`src/rtl/mem_demux_stream_pkg.sv`:
```
// Shared definitions for the memory demux stream: header codes, FSM states,
// and the mapping from a data header to its output channel.
package mem_demux_stream_pkg;

    localparam logic [3:0] HDR_IDLE   = 4'b0000;
    localparam logic [3:0] HDR_MARKER = 4'b1111;
    localparam logic [3:0] HDR_CH0    = 4'b0100;
    localparam logic [3:0] HDR_CH1    = 4'b0101;
    localparam logic [3:0] HDR_CH2    = 4'b0010;
    localparam logic [3:0] HDR_CH3    = 4'b0011;
    localparam logic [3:0] HDR_CH4    = 4'b1000;
    localparam logic [3:0] HDR_CH5    = 4'b1001;
    localparam logic [3:0] HDR_CH6    = 4'b1010;

    localparam int NUM_CHAN = 8;

    typedef enum logic {
        WAIT_SYNC = 1'b0,
        RUN       = 1'b1
    } state_t;

    function automatic logic hdr_is_data(input logic [3:0] hdr);
        case (hdr)
            HDR_CH0, HDR_CH1, HDR_CH2, HDR_CH3,
            HDR_CH4, HDR_CH5, HDR_CH6: return 1'b1;
            default:                   return 1'b0;
        endcase
    endfunction

    function automatic logic [2:0] hdr_to_chan(input logic [3:0] hdr);
        return {hdr[3], hdr[1:0]};
    endfunction

endpackage

```
`src/rtl/mem_demux_chan_cnt.sv`:
```
// Per-channel entry counter that saturates at 2^ADDR_W and snapshots its
// value into nentries when a BX closes.
module mem_demux_chan_cnt #(
    parameter int ADDR_W = 6
) (
    input  logic              clk,
    input  logic              reset,
    input  logic              clear_i,
    input  logic              inc_i,
    input  logic              snap_i,
    output logic [ADDR_W:0]   count_o,
    output logic              full_o,
    output logic [ADDR_W:0]   nentries_o
);

    logic [ADDR_W:0] count_q, count_d;
    logic [ADDR_W:0] nentries_q, nentries_d;

    always_comb begin
        count_d    = count_q;
        nentries_d = nentries_q;
        if (snap_i) begin
            nentries_d = count_q;
        end
        if (clear_i) begin
            count_d = '0;
        end else if (inc_i && !count_q[ADDR_W]) begin
            count_d = count_q + (ADDR_W+1)'(1);
        end
    end

    always_ff @(posedge clk or posedge reset) begin
        if (reset) begin
            count_q    <= '0;
            nentries_q <= '0;
        end else begin
            count_q    <= count_d;
            nentries_q <= nentries_d;
        end
    end

    assign count_o    = count_q;
    assign full_o     = count_q[ADDR_W];
    assign nentries_o = nentries_q;

endmodule

```
`src/rtl/mem_demux_stream.sv`:
```
// Demultiplexes a tagged 55-bit word stream into 8 paged memory write ports,
// framing entries by BX markers and flagging stream errors.
module mem_demux_stream
    import mem_demux_stream_pkg::*;
#(
    parameter int ADDR_W = 6,
    parameter int PAGE_W = 2
) (
    input  logic                                clk,
    input  logic                                reset,
    input  logic [54:0]                         mem_dat_stream,
    output logic [50:0]                         dat_out,
    output logic [NUM_CHAN-1:0]                 wr_en,
    output logic [NUM_CHAN-1:0][PAGE_W+ADDR_W-1:0] wr_addr,
    output logic [NUM_CHAN-1:0][ADDR_W:0]       nentries,
    output logic [2:0]                          bx_out,
    output logic                                bx_done,
    output logic                                synced,
    output logic                                err_hdr,
    output logic                                err_ovf,
    output logic                                err_bx
);

    logic [3:0]  hdr;
    logic [2:0]  inBx;
    logic [2:0]  chan;
    logic        isMarker;
    logic        isData;
    logic        isIdle;

    assign hdr      = mem_dat_stream[54:51];
    assign inBx     = mem_dat_stream[50:48];
    assign chan     = hdr_to_chan(hdr);
    assign isMarker = (hdr == HDR_MARKER) && (mem_dat_stream[47:0] == 48'd0);
    assign isData   = hdr_is_data(hdr);
    assign isIdle   = (hdr == HDR_IDLE);

    state_t                                 state_q, state_d;
    logic [PAGE_W-1:0]                      page_q, page_d;
    logic [2:0]                             bx_q, bx_d;
    logic                                   bxDone_q, bxDone_d;
    logic [NUM_CHAN-1:0]                    wrEn_q, wrEn_d;
    logic [50:0]                            dat_q, dat_d;
    logic [NUM_CHAN-1:0][PAGE_W+ADDR_W-1:0] addr_q, addr_d;
    logic                                   errHdr_q, errHdr_d;
    logic                                   errOvf_q, errOvf_d;
    logic                                   errBx_q, errBx_d;

    logic [NUM_CHAN-1:0][ADDR_W:0]          chanCount;
    logic [NUM_CHAN-1:0]                    chanFull;
    logic [NUM_CHAN-1:0]                    chanInc;
    logic                                   cntClear;
    logic                                   cntSnap;

    for (genvar c = 0; c < NUM_CHAN; c++) begin : g_chan
        mem_demux_chan_cnt #(.ADDR_W(ADDR_W)) u_cnt (
            .clk        (clk),
            .reset      (reset),
            .clear_i    (cntClear),
            .inc_i      (chanInc[c]),
            .snap_i     (cntSnap),
            .count_o    (chanCount[c]),
            .full_o     (chanFull[c]),
            .nentries_o (nentries[c])
        );
    end

    always_comb begin
        state_d  = state_q;
        page_d   = page_q;
        bx_d     = bx_q;
        bxDone_d = 1'b0;
        wrEn_d   = '0;
        dat_d    = dat_q;
        addr_d   = addr_q;
        errHdr_d = errHdr_q;
        errOvf_d = errOvf_q;
        errBx_d  = errBx_q;
        chanInc  = '0;
        cntClear = 1'b0;
        cntSnap  = 1'b0;

        case (state_q)
            WAIT_SYNC: begin
                // Only a marker is meaningful before sync; it opens the first BX without closing one.
                if (isMarker) begin
                    state_d  = RUN;
                    page_d   = inBx[PAGE_W-1:0];
                    bx_d     = inBx;
                    cntClear = 1'b1;
                end
            end
            RUN: begin
                if (isMarker) begin
                    page_d   = inBx[PAGE_W-1:0];
                    bx_d     = inBx;
                    bxDone_d = 1'b1;
                    cntClear = 1'b1;
                    cntSnap  = 1'b1;
                    if (inBx != bx_q + 3'd1) begin
                        errBx_d = 1'b1;
                    end
                end else if (isData) begin
                    if (chanFull[chan]) begin
                        errOvf_d = 1'b1;
                    end else begin
                        wrEn_d[chan]  = 1'b1;
                        dat_d         = mem_dat_stream[50:0];
                        addr_d[chan]  = {page_q, chanCount[chan][ADDR_W-1:0]};
                        chanInc[chan] = 1'b1;
                    end
                end else if (!isIdle) begin
                    errHdr_d = 1'b1;
                end
            end
            default: state_d = WAIT_SYNC;
        endcase
    end

    always_ff @(posedge clk or posedge reset) begin
        if (reset) begin
            state_q  <= WAIT_SYNC;
            page_q   <= '0;
            bx_q     <= '0;
            bxDone_q <= 1'b0;
            wrEn_q   <= '0;
            dat_q    <= '0;
            addr_q   <= '0;
            errHdr_q <= 1'b0;
            errOvf_q <= 1'b0;
            errBx_q  <= 1'b0;
        end else begin
            state_q  <= state_d;
            page_q   <= page_d;
            bx_q     <= bx_d;
            bxDone_q <= bxDone_d;
            wrEn_q   <= wrEn_d;
            dat_q    <= dat_d;
            addr_q   <= addr_d;
            errHdr_q <= errHdr_d;
            errOvf_q <= errOvf_d;
            errBx_q  <= errBx_d;
        end
    end

    assign dat_out = dat_q;
    assign wr_en   = wrEn_q;
    assign wr_addr = addr_q;
    assign bx_out  = bx_q;
    assign bx_done = bxDone_q;
    assign synced  = (state_q == RUN);
    assign err_hdr = errHdr_q;
    assign err_ovf = errOvf_q;
    assign err_bx  = errBx_q;

endmodule
```
`config.mk`:
```
export PLATFORM = ihp-sg13g2
export DESIGN_NAME = mem_demux_stream
export DESIGN_NICKNAME = d
export VERILOG_FILES = /design/src/rtl/mem_demux_stream_pkg.sv /design/src/rtl/mem_demux_chan_cnt.sv /design/src/rtl/mem_demux_stream.sv
export SDC_FILE = /design/constraint.sdc
export NUM_CORES = 1
export LEC_CHECK = 0
export BUFFER_PORTS_ARGS = -buffer_cell sg13g2_buf_4
export CAP_MARGIN = 20
export CELL_PAD_IN_SITES_DETAIL_PLACEMENT = 0
export CELL_PAD_IN_SITES_GLOBAL_PLACEMENT = 2
export CORE_AREA = 20 20 254 257
export CTS_BUF_LIST = sg13g2_buf_16
export CTS_CLUSTER_DIAMETER = 150
export DETAILED_ROUTE_END_ITERATION = 16
export DIE_AREA = 0 0 274 277
export HOLD_SLACK_MARGIN = 0.15
export PLACE_DENSITY_LB_ADDON = 0.1
export SKIP_CTS_REPAIR_TIMING = 1
export SYNTH_ARGS = -nofsm -noshare
export SYNTH_HDL_FRONTEND = slang
export SYNTH_HIERARCHICAL = 1
export SYNTH_SLANG_ARGS = --single-unit
```
`constraint.sdc`:
```
create_clock -name clk -period 3.1 [get_ports clk]
set_input_delay 0.62 -clock clk [delete_from_list [all_inputs] [get_ports clk]]
set_output_delay 0.62 -clock clk [all_outputs]
set_load 0.02 [all_outputs]
```
==> flow_metrics.tcl <==
set metrics [dict create \
    status "finished clean" \
    grt_max_degree 9 \
    route.detailed.drc 0 \
    core_area_sq_um 53900 \
    fin_util_pct 44.9 \
    critPathMaxStageDelay_ps 470 \
    worstPathCellList "buf_4, nor4_1, nand4_1, nor4_1, buf_1, buf_2, buf_1, buf_1, buf_1, nor2_1, mux2_1" \
    antenna_found_initial 0 \
    p_sw_share_pct 15.3 \
    hold_slack_ps 282 \
    critPathSlowestCell "nor4_1" \
    min_period_ps 2430 \
    seqPwrFrac_pct 56.9 \
    nWellTaps 0 \
    root_buffer "buf_16" \
    clkPwrFrac_pct 39.7 \
    worst-path-buf-inv 6 \
    skew_ps 6.00 \
    required_ps 3240 \
    finalHoldViolCount 0 \
    finalSetupTns_ps 0 \
    clock_sinks 234 \
    slew_viol_final 0 \
    drive_gt1_share_pct 28.8 \
    end_kind "register" \
    crit_type "primary input to register" \
    vias 6773 \
    drv_fanout 0 \
    critical_path_arrival_ps 2570 \
    gr-total-overflow 0 \
    drtIter0Drc 239 \
    slew-limit-headroom_pct 80.0 \
    antenna_cells 0 \
    min_from "err_bx" \
    startpoint_type "primary input" \
    ys.warnings.count 11 \
    nNetsFinal 1144 \
    std_cell_rows 61 \
    ir_worst_vdd_uv 3340 \
    via_per_inst 6.23 \
    layout.cells.most_common "buf_4" \
    cts_tree "done" \
    p_switching_mw 1.12 \
    die_h_microns 277 \
    rsz0062_at_grt "no" \
    power_per_cell_area_nw_per_um2 303 \
    p_int_mw 6.21 \
    cp_common_cell "buf_1" \
    worstHoldPathType "register to register" \
    comb_power_share_pct 3.4 \
    wirelength_mm 43.5 \
    clkLatencyLatePin_ps 260 \
    maxCapViolCount 0 \
    cts_max_level 3 \
    max_clock_freq_ghz 0.412 \
    area_growth_pct 28.4 \
    die_w_microns 274 \
    cp-startpoint "mem_dat_stream[38]" \
    initial_core_util_pct 35.0 \
    path_clk_slew_ps 20 \
    gp_congestion 0.590 \
    place.port_buffers 234 \
    grt_pass1_vias 7503 \
    antenna_left 0 \
    cp_top_family "simple AND/OR/NAND/NOR gates" \
    layout_common_cells "buf_4, dfrbpq_1, mux2_1" \
    routedWlPerCell_microns 40.0 \
    synth.cell_area_sq_um 18900 \
    grt_pass1_wl_mm 63.6 \
    syn_inst 775 \
    dr.pass1.iters 4 \
    cts_buffers 39 \
    finalCritPeriodShare_pct 78.4 \
    reg2reg_from "g_chan[5].u_cnt/count_o[6]" \
    crit_fanout 8 \
    syn_avg_cell_area_sq_um 24.4 \
    die-area_sq_um 75900 \
    dp_hpwl_mm 34.5 \
    clockBufferDepth 3 \
    grt_use_total_pct 7.49 \
    ioPinCount 244 \
    setup_viol 0 \
    worst_pin_slew_ps 501 \
    leakage_nw 2060 \
]
==> power by group through the flow <==
stage          sequential (mW)  combinational, mW  clock [mW]
4_1_cts                   4.18              0.252        2.95
5_1_grt                   4.18              0.276        3.06
6_report                  4.17              0.251        2.91
2_1_floorplan             4.19              0.165           0
3_5_place_dp              4.21              0.252           0
3_3_place_gp              4.21              0.253           0
==> per-layer routing <==
layer / routed length (microns) / vias up / track usage, %
Metal1: - / 3549 / -
Metal4: 468 / 0 / 0.0910
Metal5: 0 / - / 0
Metal3: 21400 / 27 / 13.0
Metal2: 21700 / 3197 / 17.3
==> per-stage QoR <==
stage	std cells	power (mW)	cell area [sq um]	worst slack [ps]
6_report	1088	7.33	24200	670
4_1_cts	1088	7.38	24200	628
3_3_place_gp	1046	4.46	22300	256
3_5_place_dp	1046	4.46	22300	350
5_1_grt	1088	7.52	24200	456
2_1_floorplan	785	4.35	18900	183
==> registers in the layout, indices dropped and copies added (netlist names) <==
signal,flops
wr_addr,56
bx_out,2
err_bx,1
err_hdr,1
g_chan.u_cnt/nentries_o,56
err_ovf,1
g_chan.u_cnt/count_o,56
wr_en,7
page_q,1
dat_out,51
synced,1
bx_done,1
==> final cells by class <==
class | instances | area (sq um)
fill | 3012 | 29700
sequential | 234 | 11500
multi-input combinational | 453 | 6590
timing repair buffer | 315 | 4000
clock buffer | 42 | 1910
inverter | 33 | 185
tie | 11 | 79.8
==> worst paths after layout <==
kind	depth (start not counted)	to	slack, ps
hold / removal	1	err_bx	280
max in group asynchronous	5	wr_addr[31]	1570
min in group asynchronous	2	wr_en[1]	780
hold reg to reg	1	err_bx	280
setup reg to reg	7	g_chan[2].u_cnt/count_o[5]	1210
setup / recovery	11	g_chan[0].u_cnt/count_o[3]	670
(Power assumes the default switching activity.)
